$ cat config.mk
export PLATFORM = ihp-sg13g2
export DESIGN_NAME = seq_detector_param_flat
export DESIGN_NICKNAME = d
export VERILOG_FILES = /design/src/rtl/seq_detector_param_if.sv /design/src/rtl/seq_detector_param.sv /design/src/flat_wrapper.sv
export SDC_FILE = /design/constraint.sdc
export NUM_CORES = 1
export LEC_CHECK = 0
export BUFFER_PORTS_ARGS = -buffer_cell sg13g2_buf_2
export CAP_MARGIN = 40
export CORE_MARGIN = 20
export CORE_UTILIZATION = 57
export DETAILED_ROUTE_END_ITERATION = 16
export MAX_ROUTING_LAYER = Metal4
export PLACE_DENSITY = 0.81
export SLEW_MARGIN = 20
export SYNTH_ARGS = -nofsm -noshare
export SYNTH_HDL_FRONTEND = slang
export SYNTH_SLANG_ARGS = --single-unit
export TNS_END_PERCENT = 20
$ cat constraint.sdc
create_clock -name clk -period 1.7 [get_ports clk]
set_clock_uncertainty 0.15 [all_clocks]
set_input_delay 0.255 -clock clk [delete_from_list [all_inputs] [get_ports clk]]
set_output_delay 0.255 -clock clk [all_outputs]
set_load 0.01 [all_outputs]
$ cat src/rtl/seq_detector_param_if.sv
// seq_detector_param_if: config, serial-stream and result signals of the pattern detector
// master drives cfg_load/pattern/len/overlap/en/x/clr_count and observes z/count/cfg_err; slave is the detector side
interface seq_detector_param_if #(
    parameter int N = 8,
    parameter int LW = $clog2(N + 1),
    parameter int CNT_W = 16
);
    logic cfg_load, overlap, en, x, clr_count, z, cfg_err;
    logic [N-1:0] pattern;
    logic [LW-1:0] len;
    logic [CNT_W-1:0] count;
    modport master (output cfg_load, pattern, len, overlap, en, x, clr_count, input z, count, cfg_err);
    modport slave (input cfg_load, pattern, len, overlap, en, x, clr_count, output z, count, cfg_err);
endinterface

$ cat src/rtl/seq_detector_param.sv
// seq_detector_param: programmable Moore serial-pattern detector with overlap mode, saturating match counter and config-error flag
// clk rising edge; reset async active-low; bus (slave): cfg_load latches pattern/len/overlap, en samples x, clr_count clears count,
// z is the one-cycle match pulse, count the saturating match total, cfg_err flags a latched len of 0 or above N
module seq_detector_param #(
    parameter int N = 8,
    parameter int LW = $clog2(N + 1),
    parameter int CNT_W = 16
) (
    input logic clk,
    input logic reset,
    seq_detector_param_if.slave bus
);
    typedef enum logic [1:0] {FILL, HUNT, MATCH} state_t;
    state_t state, state_nx;
    // only N-1 old bits are ever visible in the next-state window, so the oldest bit is not stored
    logic [N-2:0] hist;
    logic [N-1:0] hist_nx, cfg_pat, mask;
    logic [LW-1:0] fill, fill_inc, cfg_len;
    logic cfg_ovl, cfg_err, hit;
    logic [CNT_W-1:0] count, cnt_base;

    always_comb begin
        hist_nx = {hist, bus.x};
        fill_inc = (fill >= LW'(N)) ? LW'(N) : fill + LW'(1);
        mask = (cfg_len >= LW'(N)) ? '1 : (N'(1) << cfg_len) - N'(1);
        hit = !cfg_err && fill_inc >= cfg_len && ((hist_nx ^ cfg_pat) & mask) == '0;
        cnt_base = bus.clr_count ? '0 : count;
    end

    always_comb begin
        state_nx = bus.cfg_load ? FILL :
                   bus.en ? (hit ? MATCH : (fill_inc >= cfg_len ? HUNT : FILL)) :
                   (fill >= cfg_len ? HUNT : FILL);
    end

    always_ff @(posedge clk or negedge reset) begin
        if (!reset) state <= FILL;
        else state <= state_nx;
    end

    always_comb begin
        bus.z = (state == MATCH);
        bus.count = count;
        bus.cfg_err = cfg_err;
    end

    always_ff @(posedge clk or negedge reset) begin
        if (!reset) begin
            hist <= '0;
            fill <= '0;
            cfg_pat <= '0;
            cfg_len <= '0;
            cfg_ovl <= 1'b0;
            cfg_err <= 1'b1;
            count <= '0;
        end else begin
            count <= (bus.en && !bus.cfg_load && hit && !(&cnt_base)) ? cnt_base + CNT_W'(1) : cnt_base;
            if (bus.cfg_load) begin
                cfg_pat <= bus.pattern;
                cfg_len <= bus.len;
                cfg_ovl <= bus.overlap;
                cfg_err <= bus.len == '0 || bus.len > LW'(N);
                hist <= '0;
                fill <= '0;
            end else if (bus.en) begin
                hist <= hist_nx[N-2:0];
                // non-overlap: a match consumes its bits, the next one needs cfg_len fresh samples
                fill <= (hit && !cfg_ovl) ? '0 : fill_inc;
            end
        end
    end
endmodule

$ cat src/flat_wrapper.sv
// flat-port wrapper written by rule: the top's interface ports become plain ports
module seq_detector_param_flat 
#(
    parameter int N = 8,
    parameter int LW = $clog2(N + 1),
    parameter int CNT_W = 16
)
  (clk, reset, bus_cfg_load, bus_pattern, bus_len, bus_overlap, bus_en, bus_x, bus_clr_count, bus_z, bus_count, bus_cfg_err);
  seq_detector_param_if #(.N(N), .LW(LW), .CNT_W(CNT_W)) bus_i ();
  input logic clk;
  input logic reset;
  input wire logic [$bits(bus_i.cfg_load)-1:0] bus_cfg_load;
  input wire logic [$bits(bus_i.pattern)-1:0] bus_pattern;
  input wire logic [$bits(bus_i.len)-1:0] bus_len;
  input wire logic [$bits(bus_i.overlap)-1:0] bus_overlap;
  input wire logic [$bits(bus_i.en)-1:0] bus_en;
  input wire logic [$bits(bus_i.x)-1:0] bus_x;
  input wire logic [$bits(bus_i.clr_count)-1:0] bus_clr_count;
  output wire logic [$bits(bus_i.z)-1:0] bus_z;
  output wire logic [$bits(bus_i.count)-1:0] bus_count;
  output wire logic [$bits(bus_i.cfg_err)-1:0] bus_cfg_err;
  assign bus_i.cfg_load = bus_cfg_load;
  assign bus_i.pattern = bus_pattern;
  assign bus_i.len = bus_len;
  assign bus_i.overlap = bus_overlap;
  assign bus_i.en = bus_en;
  assign bus_i.x = bus_x;
  assign bus_i.clr_count = bus_clr_count;
  assign bus_z = bus_i.z;
  assign bus_count = bus_i.count;
  assign bus_cfg_err = bus_i.cfg_err;
  seq_detector_param #(.N(N), .LW(LW), .CNT_W(CNT_W)) u_core (.clk(clk), .reset(reset), .bus(bus_i));
endmodule
$ cat ihp-sg13g2_excerpts/config.mk
# Some lines of ihp-sg13g2/config.mk
# The design's config.mk overrides what is set with ?=.
export DONT_USE_CELLS += \
sg13g2_lgcp_1 \
sg13g2_sighold \
sg13g2_slgcp_1 \
sg13g2_dfrbp_2
export IO_PLACER_V ?= Metal2
export IO_PLACER_H ?= Metal3
export CORE_MARGIN ?= 17.5
export PLACE_DENSITY ?= 0.65
export MIN_ROUTING_LAYER    ?= Metal2
export MAX_ROUTING_LAYER    ?= Metal5
$ cat ihp-sg13g2_excerpts/tech.lef
# Some lines of ihp-sg13g2/lef/sg13g2_tech.lef
LAYER Metal2
  TYPE ROUTING ;
  DIRECTION VERTICAL ;
  PITCH 0.48 ;
  WIDTH 0.20 ;
END Metal2
LAYER Metal3
  TYPE ROUTING ;
  DIRECTION HORIZONTAL ;
  PITCH 0.42 ;
  WIDTH 0.20 ;
END Metal3
LAYER Metal4
  TYPE ROUTING ;
  DIRECTION VERTICAL ;
  PITCH 0.48 ;
  WIDTH 0.20 ;
END Metal4
LAYER Metal5
  TYPE ROUTING ;
  DIRECTION HORIZONTAL ;
  PITCH 0.42 ;
  WIDTH 0.20 ;
END Metal5
# Some lines of ihp-sg13g2/lef/sg13g2_stdcell.lef
SITE CoreSite
  CLASS CORE ;
  SIZE 0.48 BY 3.78 ;
END CoreSite
$ cat ihp-sg13g2_excerpts/setRC.tcl
# Some lines of ihp-sg13g2/setRC.tcl
# kohm/um and pF/um, for estimates until the routed wires are extracted.
set_layer_rc -layer Metal2 -resistance 2.53519E-03 -capacitance 1.69121E-04
set_layer_rc -layer Metal3 -resistance 1.54329E-03 -capacitance 1.82832E-04
set_layer_rc -layer Metal4 -resistance 6.31424E-04 -capacitance 1.66454E-04
set_layer_rc -layer Metal5 -resistance 6.84051E-04 -capacitance 8.57431E-05
set_wire_rc -signal -resistance 2.07259E-03 -capacitance 1.73072E-04
set_wire_rc -clock -resistance 2.48603E-03 -capacitance 1.44812E-04
$ cat ihp-sg13g2_excerpts/cells.lib
/* Excerpt of the cell library that the flow read, with its values unchanged. Cells: for some kinds
   of gate, the type with the most instances after synthesis of run 1. Some cells of the worst setup
   path after layout of run 1 are included. Some of that path's arcs have their delay table, with
   only the index points near the path's slews and loads. Of an arc's conditions, only those that
   set its delay on the path are kept. The other tables are samples, cut to their first index
   points. Everything else is left out. */
/* ihp-sg13g2/lib/sg13g2_stdcell_typ_1p20V_25C.lib */
library (sg13g2_stdcell_typ_1p20V_25C) {
  delay_model : table_lookup;
  capacitive_load_unit (1,pf);
  leakage_power_unit : "1pW";
  time_unit : "1ns";
  voltage_unit : "1V";
  nom_temperature : 25;
  nom_voltage : 1.2;
  operating_conditions (sg13g2_stdcell_typ_1p20V_25C) {
    process : 1;
    temperature : 25;
    voltage : 1.2;
  }
  power_lut_template (POWER_7x7ds1) {
    variable_1 : input_transition_time;
    variable_2 : total_output_net_capacitance;
  }
  lu_table_template (TIMING_DELAY_7x7ds1) {
    variable_1 : input_net_transition;
    variable_2 : total_output_net_capacitance;
  }
  power_lut_template (passive_POWER_7x1ds1) {
    variable_1 : input_transition_time;
  }
  cell (sg13g2_a21oi_2) {
    area : 14.5152;
    pin (Y) {
      direction : "output";
      function : "!((A1*A2)+B1)";
      timing () {
        related_pin : "A2";
        timing_sense : negative_unate;
        timing_type : combinational;
        cell_rise (TIMING_DELAY_7x7ds1) {
          index_1 ("0.0186, 0.0966, 0.174, 0.3294");
          index_2 ("0.001, 0.0468");
          values ( \
            "0.0509954, 0.185723", \
            "0.0785486, 0.218856", \
            "0.0945351, 0.246691", \
            "0.115043, 0.29586" \
          );
        }
      }
    }
    pin (A1) {
      direction : "input";
      capacitance : 0.00581304;
    }
    pin (A2) {
      direction : "input";
      capacitance : 0.00608028;
    }
    pin (B1) {
      direction : "input";
      capacitance : 0.00564011;
    }
  }
  cell (sg13g2_buf_4) {
    area : 14.5152;
    pin (X) {
      direction : "output";
      function : "A";
      timing () {
        related_pin : "A";
        timing_sense : positive_unate;
        timing_type : combinational;
        cell_rise (TIMING_DELAY_7x7ds1) {
          index_1 ("0.0966, 0.174");
          index_2 ("0.001, 0.0936, 0.156");
          values ( \
            "0.112562, 0.189354, 0.233147", \
            "0.142069, 0.221334, 0.264958" \
          );
        }
      }
    }
    pin (A) {
      direction : "input";
      capacitance : 0.00370215;
    }
  }
  cell (sg13g2_dfrbpq_1) {
    area : 48.9888;
    cell_leakage_power : 510.516;
    pin (Q) {
      direction : "output";
      function : "IQ";
      timing () {
        related_pin : "CLK";
        timing_sense : non_unate;
        timing_type : rising_edge;
        cell_fall (TIMING_DELAY_7x7ds1) {
          index_1 ("0.0186, 0.0966");
          index_2 ("0.001, 0.0234");
          values ( \
            "0.154285, 0.209118", \
            "0.191894, 0.246853" \
          );
        }
      }
    }
    pin (CLK) {
      direction : "input";
      capacitance : 0.00276968;
      internal_power () {
        rise_power (passive_POWER_7x1ds1) {
          index_1 ("0.0186, 0.0966, 0.174");
          values ( \
            "0.0110468, 0.0106605, 0.0106869" \
          );
        }
      }
    }
    pin (D) {
      direction : "input";
      capacitance : 0.00141962;
    }
    pin (RESET_B) {
      direction : "input";
      capacitance : 0.00508666;
    }
    ff (IQ,IQN) {
      clear : "RESET_B'";
      clocked_on : "CLK";
      next_state : "D";
    }
  }
  cell (sg13g2_mux2_1) {
    area : 18.144;
    cell_leakage_power : 246.339;
    pin (X) {
      direction : "output";
      function : "(!S*A0)+(S*A1)";
      timing () {
        related_pin : "S";
        timing_sense : negative_unate;
        timing_type : combinational;
        when : "(A0 * !A1)";
        cell_rise (TIMING_DELAY_7x7ds1) {
          index_1 ("0.0966, 0.174");
          index_2 ("0.001, 0.0234, 0.039");
          values ( \
            "0.148863, 0.218209, 0.261906", \
            "0.169573, 0.238893, 0.282511" \
          );
        }
      }
      internal_power () {
        related_pin : "S";
        rise_power (POWER_7x7ds1) {
          index_1 ("0.0186, 0.0966, 0.174");
          index_2 ("0.001, 0.0234");
          values ( \
            "0.00907677, 0.00945737", \
            "0.00898543, 0.00934673", \
            "0.00895423, 0.00924473" \
          );
        }
      }
    }
    pin (A0) {
      direction : "input";
      capacitance : 0.00278055;
    }
    pin (A1) {
      direction : "input";
      capacitance : 0.00288461;
    }
    pin (S) {
      direction : "input";
      capacitance : 0.00505031;
    }
  }
  cell (sg13g2_nand2b_1) {
    area : 9.072;
    pin (Y) {
      direction : "output";
      function : "!(!A_N*B)";
      timing () {
        related_pin : "A_N";
        timing_sense : positive_unate;
        timing_type : combinational;
        cell_fall (TIMING_DELAY_7x7ds1) {
          index_1 ("0.0186, 0.0966, 0.174");
          index_2 ("0.001, 0.0234");
          values ( \
            "0.0626503, 0.158686", \
            "0.0948581, 0.191487", \
            "0.11484, 0.211766" \
          );
        }
      }
    }
    pin (A_N) {
      direction : "input";
      capacitance : 0.00224218;
    }
    pin (B) {
      direction : "input";
      capacitance : 0.00302537;
    }
  }
  cell (sg13g2_nor2b_1) {
    area : 9.072;
    cell_leakage_power : 130.258;
    pin (Y) {
      direction : "output";
      function : "!(A+!B_N)";
    }
    pin (A) {
      direction : "input";
      capacitance : 0.00292348;
    }
    pin (B_N) {
      direction : "input";
      capacitance : 0.00226593;
    }
  }
  cell (sg13g2_o21ai_1) {
    area : 9.072;
    pin (Y) {
      direction : "output";
      function : "!((A1+A2)*B1)";
      timing () {
        related_pin : "A1";
        timing_sense : negative_unate;
        timing_type : combinational;
        cell_fall (TIMING_DELAY_7x7ds1) {
          index_1 ("0.0186, 0.0966, 0.174");
          index_2 ("0.001, 0.0234");
          values ( \
            "0.0463427, 0.141384", \
            "0.0732122, 0.176555", \
            "0.089886, 0.206298" \
          );
        }
      }
    }
    pin (A1) {
      direction : "input";
      capacitance : 0.00337155;
    }
    pin (A2) {
      direction : "input";
      capacitance : 0.0033406;
    }
    pin (B1) {
      direction : "input";
      capacitance : 0.00320963;
    }
  }
}
Yosys cells after proc, flatten, opt, wreduce, memory -nomap -nowiden

Index checks and enable logic that the tools add are counted.

Register bits after elaboration: 43
Latch bits: 0
Memory bits (writable): 0
Bits in read-only memories: 0
Bits of input ports: 19
Output and inout port bits: 18
Word-level logic and storage cells: 49
Memories: 0

Add/sub/neg operators: 3
$mul: 0
Div/mod/pow operators: 0
Magnitude comparators: 5
Equality and inequality tests: 1
Shifts and indexed selects: 1
Muxes and demuxes: 14
Bitwise operators: 2
Reductions and logical operators: 15

Operator list:

| cell                                                     | count |
|---|---|
| 2-to-1 mux 16 bit                                        | 2 |
| adder 16 x 1 -> 16 bit, second input constant            | 1 |
| 2-to-1 mux 4 bit                                         | 4 |
| AND reduction 16 bit                                     | 1 |
| 2-to-1 mux 7 bit                                         | 2 |
| AND 8 bit                                                | 1 |
| greater-or-equal comparator 4 bit                        | 2 |
| greater-or-equal comparator 4 bit, second input constant | 2 |
| zero test 8 bit                                          | 1 |
| 2-to-1 mux 8 bit                                         | 1 |
| left shift 1 x 4 -> 8 bit, first input constant          | 1 |
| subtractor 8 x 1 -> 8 bit, second input constant         | 1 |
| bitwise XOR 8 bit                                        | 1 |
| logical AND 1 bit                                        | 6 |
| 2-to-1 mux 2 bit                                         | 3 |
| adder 4 x 1 -> 4 bit, second input constant              | 1 |
| greater-than comparator 4 bit, second input constant     | 1 |
| zero test 1 bit                                          | 4 |
| zero test 4 bit                                          | 1 |
| equality test 2 bit, second input constant               | 1 |
| 2-to-1 mux 1 bit                                         | 2 |
| nonzero test 2 bit                                       | 1 |
| logical OR 1 bit                                         | 1 |

Depth between registers and ports, before layout

Gate-level depths: netlist of run 1.

Depth in word-level cells: 10
Depth in mapped cells: 8
Gate-level depth less buffers: 6

Worst setup path after synthesis of run 1

No wires, ideal clock.

Path type: input to register
Start: in bus_clr_count
End: reg u_core.count[5], in the netlist u_core.bus.count[5]
Library setup time: 118 ps
Arrival: 1162 ps
Data required time: 1432 ps
Setup slack: 270 ps
Stages: 8
Buffers on the path: 2
Cells stage by stage: buf_2 > nor2b_1 > nand4_1 > or2_1 > buf_1 > and2_1 > and4_1 > mux2_1

Word-level cells in the longest chain between the ends: 5
Elaborated cells between the ends (all ways): 6
Those cells by class: 1 x add/sub; 2 x mux; 3 x reduce/logical

Ends and longest elaborated chain:

| what                                                           | line                     | source |
|---|---|---|
| start: declaration                                             | flat_wrapper.sv:18       | `input wire logic [$bits(bus_i.clr_count)-1:0] bus_clr_count;` |
| 2-to-1 mux 16 bit (*)                                          | seq_detector_param.sv:27 | `cnt_base = bus.clr_count ? '0 : count;` |
| branches (longest 3 deep; another with adder 16 x 1 -> 16 bit) | n/a                      |  |
| 2-to-1 mux 16 bit (*)                                          | seq_detector_param.sv:57 | `count <= (bus.en && !bus.cfg_load && hit && !(&cnt_base)) ? cnt_base + CNT_W'(1) : cnt_base;` |
| end signal: assignment                                         | seq_detector_param.sv:57 |  |
| end: declaration                                               | seq_detector_param.sv:20 | `logic [CNT_W-1:0] count, cnt_base;` |

Every way passes the cells marked *.
A chain may end at the register's enable or synchronous reset.

Worst setup path after layout of run 1

Start: reg u_core.fill[0]
End: reg u_core.count[9], in the netlist u_core.bus.count[9]

Word-level cells in the longest chain between the ends: 8
Elaborated cells between the ends (all ways): 9
Those cells by class: 1 x add/sub; 2 x order compare; 2 x mux; 4 x reduce/logical

Ends and longest elaborated chain:

| what                                                                      | line                     | source |
|---|---|---|
| start: declaration                                                        | seq_detector_param.sv:18 | `logic [LW-1:0] fill, fill_inc, cfg_len;` |
| start signal: assignment                                                  | seq_detector_param.sv:68 | `fill <= (hit && !cfg_ovl) ? '0 : fill_inc;` |
| adder 4 x 1 -> 4 bit or greater-or-equal comparator 4 bit (tied branches) | seq_detector_param.sv:24 | `fill_inc = (fill >= LW'(N)) ? LW'(N) : fill + LW'(1);` |
| 2-to-1 mux 4 bit (*)                                                      | seq_detector_param.sv:24 |  |
| greater-or-equal comparator 4 bit (*)                                     | seq_detector_param.sv:26 | `hit = !cfg_err && fill_inc >= cfg_len && ((hist_nx ^ cfg_pat) & mask) == '0;` |
| logical AND 1 bit (*) (2 in a row)                                        | seq_detector_param.sv:26 |  |
| logical AND 1 bit (*) (2 in a row)                                        | seq_detector_param.sv:57 |  |
| 2-to-1 mux 16 bit (*)                                                     | seq_detector_param.sv:57 |  |

Every way passes the cells marked *; elsewhere a longest branch is shown, timed or not.

Use of the excerpt's cells after synthesis of run 1

Cells by type:

| library cell                  | count | area of all instances (µm²) |
|---|---|---|
| dfrbpq_1                      | 43    | 2106.5 |
| mux2_1                        | 22    | 399.2 |
| nor2b_1                       | 21    | 190.5 |
| o21ai_1                       | 12    | 108.9 |
| nand2b_1                      | 3     | 27.2 |
| a21oi_2                       | 2     | 29.0 |
| types not in the excerpt (27) | 148   | 1536.6 |
| total                         | 251   | 4398.0 |

Slew, load and delay along the final worst setup path of run 1

With extracted wires. A load is pins plus wire; the timer also models wire resistance, so a delay can differ from the table's value at that load.

Path type: register to register
Launch clock arrival: 0.2309 ns

Arcs:

| library cell | arc      | transitions  | input wire delay (ns) | input transition (ns) | load (pF) | cell delay (ns) |
|---|---|---|---|---|---|---|
| dfrbpq_1     | CLK -> Q | rise -> fall | 0.0000                | 0.0444                | 0.0230    | 0.2205 |
| buf_1        | A -> X   | fall -> fall | 0.0003                | 0.0771                | 0.0166    | 0.1162 |
| nand2b_1     | A_N -> Y | fall -> fall | 0.0001                | 0.0603                | 0.0092    | 0.1153 |
| o21ai_1      | A2 -> Y  | fall -> rise | 0.0001                | 0.0738                | 0.0037    | 0.0989 |
| o21ai_1      | A1 -> Y  | rise -> fall | 0.0000                | 0.0808                | 0.0186    | 0.1472 |
| a21oi_2      | A2 -> Y  | fall -> rise | 0.0003                | 0.1335                | 0.0283    | 0.1728 |
| buf_4        | A -> X   | rise -> rise | 0.0005                | 0.1443                | 0.0380    | 0.1617 |
| nand4_1      | C -> Y   | rise -> fall | 0.0004                | 0.0567                | 0.0059    | 0.1312 |
| mux2_1       | S -> X   | fall -> rise | 0.0000                | 0.1287                | 0.0018    | 0.1598 |

Arrival: 1.5563 ns
Data required time: 1.6686 ns
Setup slack: 0.1123 ns

==> out/metrics.cfg, run 1 <==
[outcome]
status=finished, final reports clean

[clock_tree]
cts_max_level=3
cts.path.max_buffers=2
clk_latency_ns=0.23
cts.sinks=43
tritoncts=built
root_buffer=buf_4
clkTransAtPathRegs_ns=0.04
numCtsBuffers=9

[detailed_routing]
wl_metal2_um=4110
drt_iter0_markers=50
wire_per_inst_um=23.8
final_antenna_net_count=0
drt-pass1-iter-count=4
drt-total-wl_um=7510
metal3_length_um=3270
via_per_inst=6.08
dr_total_vias=1921
wl_metal4_um=130
drcViolationCount=0

[logic_synthesis]
ys_types=33
yosysSeqAreaShare_pct=47.9
synth_nets=270
synth_warnings=1
syn_area_per_cell_sq_um=17.5
synth_seq_cells=43
synthesis.instances=251
syn_area_sq_um=4400

[placed_design]
placed_cells=297
place.gp.congestion=0.616
hpwl_um=5740
pre_cts_slack_ns=0.102
place_area_sq_um=4700
portBuffers=36

[floorplanning]
io_pins=37
dieArea_sq_um=16300
die_x_um=128
fp.dieH_um=128
coreArea_sq_um=7260
rows=22
initial_core_util_pct=60.5
nWellTaps=0

[timing]
tns_ns=0
maxSlewViolCount=0
max_freq_mhz=630
whs_ns=0.0508
setup_violations=0
hold_violations=0
tightestPinTransition_ns=0.277
maxSlewHeadroom_pct=89.0
drv_fanout=0
period_share_pct=93.4
period_needed_ns=1.59
finalWorstSetupSlack_ns=0.112

[setup_path]
path_cells=buf_1 > nand2b_1 > o21ai_1 > o21ai_1 > a21oi_2 > buf_4 > nand4_1 > mux2_1
start_kind=flop
worstSetupEndpointType=flop
crit_buf_inv=2
cp.required_ns=1.67
worst_ep_arrival_time_ns=1.56
max_stage_delay_ns=0.22
cp_slowest_cell=dfrbpq_1
crit_top_cell=o21ai_1
worstPathMaxFanout=8
crit_family=compound AO/OA/AOI/OAI gates
path_class=flop to flop

[global_routing]
grtUsagemetal3_pct=10.3
grt_use_metal4_pct=0
grtUsagemetal2_pct=16.7
grt_overflow=0
grt_pass1_vias=2011
grt_max_degree=9
grt_pass1_wl_um=12000
grt_usage_pct=9.13
antenna_found_initial=0
grt.busiest_layer=Metal2

[final_layout]
design_area_sq_um=4900
diodes=0
drive_above_1_share_pct=19.0
final_nets=332
utilization_pct=67.4
fillers=365
final_cells=316
area_growth_pct=11.4

[pwr]
pwr-share-comb_pct=9.5
swShare_pct=17.7
internal_power_mw=1.71
pwr-share-clk_pct=20.8
power_leakage_nw=172
p_total_mw=2.07
power_density_nw_per_um2=423
ir_worst_vdd_v=0.00390
p_sw_mw=0.367
seq_power_share_pct=69.7

[min_path]
hold_path_class=input pin to flop

[run]
maxCapViolCount=0

cell usage after synthesis:
library cell	instances	area, sq um
inv_1	8	43.5
nand2_2	1	10.9
buf_2	2	18.1
and4_1	4	58.1
a21oi_1	15	136
nand3_1	8	72.6
nor2_2	1	10.9
a21oi_2	2	29.0
nor3_1	3	27.2
nand4_1	12	131
a22oi_1	4	43.4
o21ai_1	12	109
nand2b_1	3	27.2
and3_1	1	12.7
buf_16	2	90.7
or2_2	2	21.8
a21o_1	2	25.4
nor2b_1	21	191
nand2_1	21	152
nor2b_2	1	12.7
mux2_2	1	20.0
a221oi_1	4	58.1
and2_1	12	109
nor3_2	1	16.3
nor2_1	18	131
mux2_1	22	399
buf_8	3	70.8
or2_1	3	27.2
dfrbpq_1	43	2110
xnor2_1	6	87.1
xor2_1	7	102
or3_1	1	12.7
buf_1	5	36.3
final cells by class:
cell class                 instances  area, sq um  area share (%)
inverter                           8         43.5           0.889
timing repair buffer              63          559            11.4
multi-input combinational        188         2030            41.5
clock buffer                       9          131            2.67
clock inverter                     5         27.2           0.556
sequential                        43         2110            43.0
cells in the final DEF, fill, tap and decap left out, drive strengths merged:
| cell | synthesis | layout |
|---|---|---|
| or3 | 1 | 1 |
| and3 | 1 | 1 |
| xnor2 | 6 | 6 |
| a221oi | 4 | 4 |
| mux2 | 23 | 23 |
| a21oi | 17 | 17 |
| buf | 12 | 72 |
| a22oi | 4 | 4 |
| o21ai | 12 | 12 |
| and4 | 4 | 4 |
| dfrbpq | 43 | 43 |
| and2 | 12 | 12 |
| nand3 | 8 | 8 |
| xor2 | 7 | 7 |
| nand2b | 3 | 3 |
| or2 | 5 | 5 |
| nor3 | 4 | 4 |
| nand4 | 12 | 12 |
| a21o | 2 | 2 |
| nor2 | 19 | 19 |
| nand2 | 22 | 22 |
| nor2b | 22 | 22 |
| inv | 8 | 13 |
cells by family (layout without fill, tap and decap cells):
group	Yosys count	in the layout	synth area share [%]
muxes	23	23	9.53
and+or+nand+nor	113	113	23.3
DFF	43	43	47.9
buffers and inverters	20	85	5.90
AOI/OAI and AO/OA	39	39	9.11
xor gates and xnor gates	13	13	4.29
sequential cells by signal, indices dropped and copies added (netlist names):
register / count
u_core.bus.count: 16
u_core.cfg_pat: 8
u_core.hist: 7
u_core.cfg_len: 4
u_core.fill: 4
u_core.state: 2
u_core.bus.cfg_err: 1
u_core.cfg_ovl: 1
tightest hold or removal path, stage by stage:
cell and delay [ns]:
buf_2 0.06, nand2_1 0.04, o21ai_1 0.04
repair_timing:
item                       4_1_cts  5_1_grt
hold buffers                     0        0
hold endpoints to repair         0        0
setup endpoints to repair        0        9
setup buffers                    0        5
gates resized for setup          0        3
routing by layer:
metal	up-vias	part of all wire (%)
Metal1	1026	-
Metal2	864	55
Metal3	31	44
Metal5	-	0
Metal4	0	1.7
power by group through the flow:
| stage | registers [mW] | clock network (mW) | logic, mW |
|---|---|---|---|
| floorplan | 1.45 | 0 | 0.149 |
| global placement | 1.46 | 0 | 0.184 |
| detailed placement | 1.46 | 0 | 0.188 |
| CTS | 1.45 | 0.440 | 0.190 |
| global route | 1.45 | 0.480 | 0.216 |
| finish | 1.45 | 0.432 | 0.197 |
worst paths after layout:
kind                                            startpoint                            end  slack (ns)  depth (start not counted)
worst max-delay path            u_core.fill[0]$_DFFE_PN0P_  u_core.bus.count[9]$_DFF_PN0_        0.11                          8
worst min-delay path                            bus_len[2]  u_core.cfg_len[2]$_DFFE_PN0P_        0.05                          3
worst max register to register  u_core.fill[0]$_DFFE_PN0P_  u_core.bus.count[9]$_DFF_PN0_        0.11                          8
worst min register to register  u_core.hist[6]$_DFFE_PN0P_     u_core.hist[6]$_DFFE_PN0P_        0.16                          2
max in group asynchronous                            reset  u_core.cfg_pat[1]$_DFFE_PN0P_        0.84                          3
min in group asynchronous                            reset     u_core.fill[3]$_DFFE_PN0P_        0.13                          1
(Power assumes the default switching activity.)
==> inputs of run 2 (changes only) <==
--- a/config.mk
+++ b/config.mk
@@ -7,7 +7,6 @@
 export LEC_CHECK = 0
 export BUFFER_PORTS_ARGS = -buffer_cell sg13g2_buf_2
 export CAP_MARGIN = 40
-export CORE_MARGIN = 20
 export CORE_UTILIZATION = 57
 export DETAILED_ROUTE_END_ITERATION = 16
 export MAX_ROUTING_LAYER = Metal4
==> run 2 against run 1 <==
Net effect:
- worst setup slack got worse by 0.037 ns
- critical path depth did not move
- hold slack improved by 0.0041 ns
- cell count did not move
- global-route usage rose by 0.49 points
- final area fell by 0.63%
- clock power fell by 0.9%
- critical path type unchanged
==> out/metrics.cfg, run 2 (same netlist as run 1, synthesis figures left out) <==
[clock_tree]
cts_max_level=3
root_buffer=buf_4
ctsHoldBuffers=0
cts.sinks=43
numCtsBuffers=9
clk_latency_ns=0.23
clkTransAtPathRegs_ns=0.05
cts.path.max_buffers=2
tritoncts=built

[detailed_routing]
drt-total-wl_um=7360
final_antenna_net_count=0
wire_per_inst_um=23.3
drt-pass1-iter-count=4
via_per_inst=6.20
dr_total_vias=1959
drcViolationCount=0
drt_iter0_markers=145

[setup_path]
path_class=flop to flop
start_kind=flop
path_cells=buf_1 > nand2b_1 > o21ai_1 > o21ai_1 > a21oi_2 > buf_1 > nand4_1 > mux2_1
crit_family=compound AO/OA/AOI/OAI gates
worstSetupEndpointType=flop
cp.required_ns=1.66
cp_slowest_cell=dfrbpq_1
crit_buf_inv=2
max_stage_delay_ns=0.22
worstPathMaxFanout=6
worst_ep_arrival_time_ns=1.59

[floorplanning]
fp.dieH_um=123
dieArea_sq_um=15100
initial_core_util_pct=60.5
rows=22
die_x_um=123
nWellTaps=0
coreArea_sq_um=7260
io_pins=37

[final_layout]
layout_commonest_cell=dfrbpq_1
fillers=346
top_register=u_core.bus.count
area_growth_pct=10.7
reg_top3=u_core.bus.count (16), u_core.cfg_pat (8), u_core.hist (7)
diodes=0
final_nets=332
drive_above_1_share_pct=18.0
largest_register_ff_count=16
final_cells=316
layout_common_cells=43 x dfrbpq_1, 39 x buf_2, 24 x buf_1

[min_path]
hold_path_class=input pin to flop

[placed_design]
hpwl_um=5760
place.gp.congestion=0.600
placed_cells=298
portBuffers=36
pre_cts_slack_ns=0.0752

[pwr]
p_total_mw=2.07
ir_worst_vdd_v=0.00519
power_density_nw_per_um2=424
power_leakage_nw=178

[global_routing]
grt_pass1_wl_um=11900
grt_max_degree=9
grt_pass1_vias=1918
grt_overflow=0
grt_usage_pct=9.62
antenna_found_initial=0

[timing]
drv_fanout=0
whs_ns=0.0549
max_freq_mhz=616
setup_violations=0
maxSlewHeadroom_pct=91.1
period_share_pct=95.5
maxSlewViolCount=0
period_needed_ns=1.62
hold_violations=0
tightestPinTransition_ns=0.222
finalWorstSetupSlack_ns=0.0757

[run]
maxCapViolCount=0

[outcome]
status=finished, final reports clean

-- run 2: metrics by stage --
step	area, sq um	utilization (%)	setup TNS [ns]
floorplan	4400	-	0
global placement	4680	64.4	0
detailed placement	4680	64.4	0
CTS	4840	66.6	0
global route	4870	67.0	-0.0567
finish	4870	67.0	0
-- run 2: worst register-to-register path, stage by stage, from the launching register on --
cell	delay [ns]
dfrbpq_1	0.22
buf_1	0.11
nand2b_1	0.12
o21ai_1	0.13
o21ai_1	0.14
a21oi_2	0.16
buf_1	0.14
nand4_1	0.16
mux2_1	0.17
-- run 2: routing by layer --
metal | routed length (um) | GRT usage, % | vias to the layer above
Metal2 | 4050 | 18.6 | 891
Metal4 | 186 | 0.215 | 0
Metal3 | 3120 | 9.97 | 40
Metal1 | - | - | 1028
Metal5 | 0 | - | -
-- run 2: report_power, final --
group          internal, mW  switching, mW
sequential             1.41         0.0300
combinational        0.0857          0.107
clock                 0.203          0.225
total                  1.70          0.362
-- run 2: final timing paths --
check / start / end / slack, ns / cells past startpoint
setup / recovery: u_core.fill[0]$_DFFE_PN0P_ / u_core.bus.count[7]$_DFF_PN0_ / 0.08 / 8
setup reg to reg: u_core.fill[0]$_DFFE_PN0P_ / u_core.bus.count[7]$_DFF_PN0_ / 0.08 / 8
max in group asynchronous: reset / u_core.state[1]$_DFF_PN0_ / 0.84 / 3
hold reg to reg: u_core.hist[4]$_DFFE_PN0P_ / u_core.hist[5]$_DFFE_PN0P_ / 0.16 / 2
hold / removal: bus_clr_count / u_core.bus.count[15]$_DFF_PN0_ / 0.05 / 2
min in group asynchronous: reset / u_core.cfg_pat[1]$_DFFE_PN0P_ / 0.09 / 1
-- run 2: layout make-up --
cell class	count	area (sq um)	share of cell area, %
Clock inverter	5	27.2	0.559
Sequential cell	43	2110	43.3
Timing Repair Buffer	63	528	10.8
Inverter	8	43.5	0.895
Clock buffer	9	131	2.68
Multi-Input combinational cell	188	2030	41.7
-- run 2: what timing repair did --
item,in CTS,in global routing
endpoints found under the setup margin,0,9
resized for setup,0,1
setup buffers,0,4
==> inputs of run 3 (changes only) <==
--- a/config.mk
+++ b/config.mk
@@ -5,10 +5,10 @@
 export SDC_FILE = /design/constraint.sdc
 export NUM_CORES = 1
 export LEC_CHECK = 0
-export BUFFER_PORTS_ARGS = -buffer_cell sg13g2_buf_2
 export CAP_MARGIN = 40
-export CORE_UTILIZATION = 57
+export CORE_UTILIZATION = 62
 export DETAILED_ROUTE_END_ITERATION = 16
+export DONT_BUFFER_PORTS = 1
 export MAX_ROUTING_LAYER = Metal4
 export PLACE_DENSITY = 0.81
 export SLEW_MARGIN = 20
==> run 3 against run 2 <==
Net effect:
- the flow now finishes with violations (max-fanout violations)
- sequential share of layout area increased by 0.42 points
- first-iteration DRC count decreased by 17%
- die area decreased by 5.8%
- sequential cell count unchanged
- via count decreased by 2.0%
- global-route usage increased by 1.3 points
- largest cell class unchanged
- largest power group unchanged
- highest routed layer unchanged
==> out/metrics.cfg, run 3 (same netlist as run 1, synthesis figures left out) <==
[global_routing]
grt_max_degree=44
grt_overflow=0
grt_usage_pct=10.9
grt_pass1_wl_um=12400
antenna_found_initial=0
grt_pass1_vias=1901

[placed_design]
placed_cells=247
place_area_sq_um=4240
hpwl_um=4780
portBuffers=0
place.gp.congestion=0.589
pre_cts_slack_ns=0.102

[detailed_routing]
dr_total_vias=1920
final_antenna_net_count=0
drt-total-wl_um=7720
wl_metal4_um=265
drt_iter0_markers=121
wl_metal2_um=4040
via_per_inst=6.69
drt-pass1-iter-count=4
wire_per_inst_um=26.9
metal3_length_um=3410
drcViolationCount=0

[final_layout]
diodes=0
fillers=275
top_register=u_core.bus.count
largest_register_ff_count=16
area_growth_pct=9.61
design_area_sq_um=4820
layout_commonest_cell=dfrbpq_1
drive_above_1_share_pct=7.67
final_cells=287
layout_common_cells=43 x dfrbpq_1, 22 x mux2_1, 21 x nor2b_1, 21 x nand2_1, 21 x dlygate4sd3_1
final_nets=303
reg_top3=u_core.bus.count (16), u_core.cfg_pat (8), u_core.hist (7)

[timing]
whs_ns=0.0160
finalWorstSetupSlack_ns=0.130
max_freq_mhz=637
period_needed_ns=1.57
setup_violations=0
maxSlewHeadroom_pct=89.8
maxSlewViolCount=0
drv_fanout=1
tightestPinTransition_ns=0.255
hold_violations=0
period_share_pct=92.4

[clock_tree]
root_buffer=buf_4
numCtsBuffers=9
clk_latency_ns=0.23
tritoncts=built
cts_max_level=3
cts.sinks=43
cts.path.max_buffers=2
clkTransAtPathRegs_ns=0.04

[min_path]
hold_path_class=input pin to flop
hp-start=bus_clr_count
hold_end=u_core.bus.count[8]$_DFF_PN0_
hold_depth=2

[setup_path]
worst_ep_arrival_time_ns=1.53
path_class=flop to flop
crit_top_cell=o21ai_1
r2r_cells=8
start_kind=flop
worstPathMaxFanout=8
crit_family=compound AO/OA/AOI/OAI gates
cp_slowest_cell=dfrbpq_1
crit_buf_inv=2
max_stage_delay_ns=0.21
worstSetupEndpointType=flop
r2r-end=u_core.bus.count[10]$_DFF_PN0_
rrSetupSlack_ns=0.13
worstReg2RegStart=u_core.fill[0]$_DFFE_PN0P_
path_cells=buf_1 > nand2b_1 > o21ai_1 > o21ai_1 > a21oi_2 > buf_2 > nand4_1 > mux2_1
cp.required_ns=1.66

[outcome]
status=finished with violations
violations=max-fanout violations

[floorplanning]
dieArea_sq_um=14200
initial_core_util_pct=66.3
io_pins=37
fp.dieH_um=119
rows=21
nWellTaps=0
coreArea_sq_um=6630
die_x_um=119

[run]
maxCapViolCount=0

[pwr]
ir_worst_vdd_v=0.00329
power_leakage_nw=146
power_density_nw_per_um2=431
p_total_mw=2.08

run 3: metal layers:
metal | track usage [%] | share of wire, %
Metal2 | 20.5 | 52
Metal3 | 11.6 | 44
Metal4 | 0.267 | 3.4
Metal5 | - | 0
run 3: metrics by stage:
step / util (%) / TNS (ns)
after global routing: 72.7 / -0.0240
after floorplan: - / 0
after CTS: 70.3 / 0
final: 72.7 / 0
after global placement: 64.0 / 0
after detailed placement: 64.0 / 0
run 3: how the worst max path moves through the flow:
stage | start | to | slack, ns | cells past startpoint
after floorplan | bus_clr_count | u_core.bus.count[5]$_DFF_PN0_ | 0.27 | 8
after global placement | u_core.cfg_len[1]$_DFFE_PN0P_ | u_core.bus.count[9]$_DFF_PN0_ | 0.17 | 7
after detailed placement | u_core.fill[0]$_DFFE_PN0P_ | u_core.bus.count[9]$_DFF_PN0_ | 0.10 | 8
after CTS | u_core.fill[0]$_DFFE_PN0P_ | u_core.bus.count[10]$_DFF_PN0_ | 0.09 | 8
after global routing | u_core.fill[0]$_DFFE_PN0P_ | u_core.bus.count[9]$_DFF_PN0_ | -0.01 | 8
final | u_core.fill[0]$_DFFE_PN0P_ | u_core.bus.count[10]$_DFF_PN0_ | 0.13 | 8
run 3: timing repair:
item	in CTS	in global routing
setup buffers	0	2
endpoints found under the hold margin	63	49
hold buffers	16	6
resized for setup	0	3
setup endpoints to repair	0	9
run 3: area by class of cell:
| cell class | count | area, sq um | area share, % |
|---|---|---|---|
| sequential | 43 | 2110 | 43.7 |
| multi-input combinational | 188 | 2030 | 42.2 |
| timing repair buffer | 34 | 481 | 9.97 |
| clock buffer | 9 | 131 | 2.71 |
| inverter | 8 | 43.5 | 0.903 |
| clock inverter | 5 | 27.2 | 0.565 |
run 3: power breakdown:
group / switching (mW) / total, mW / internal [mW]
sequential: 0.0326 / 1.45 / 1.41
clock: 0.229 / 0.432 / 0.203
combinational: 0.0991 / 0.200 / 0.101
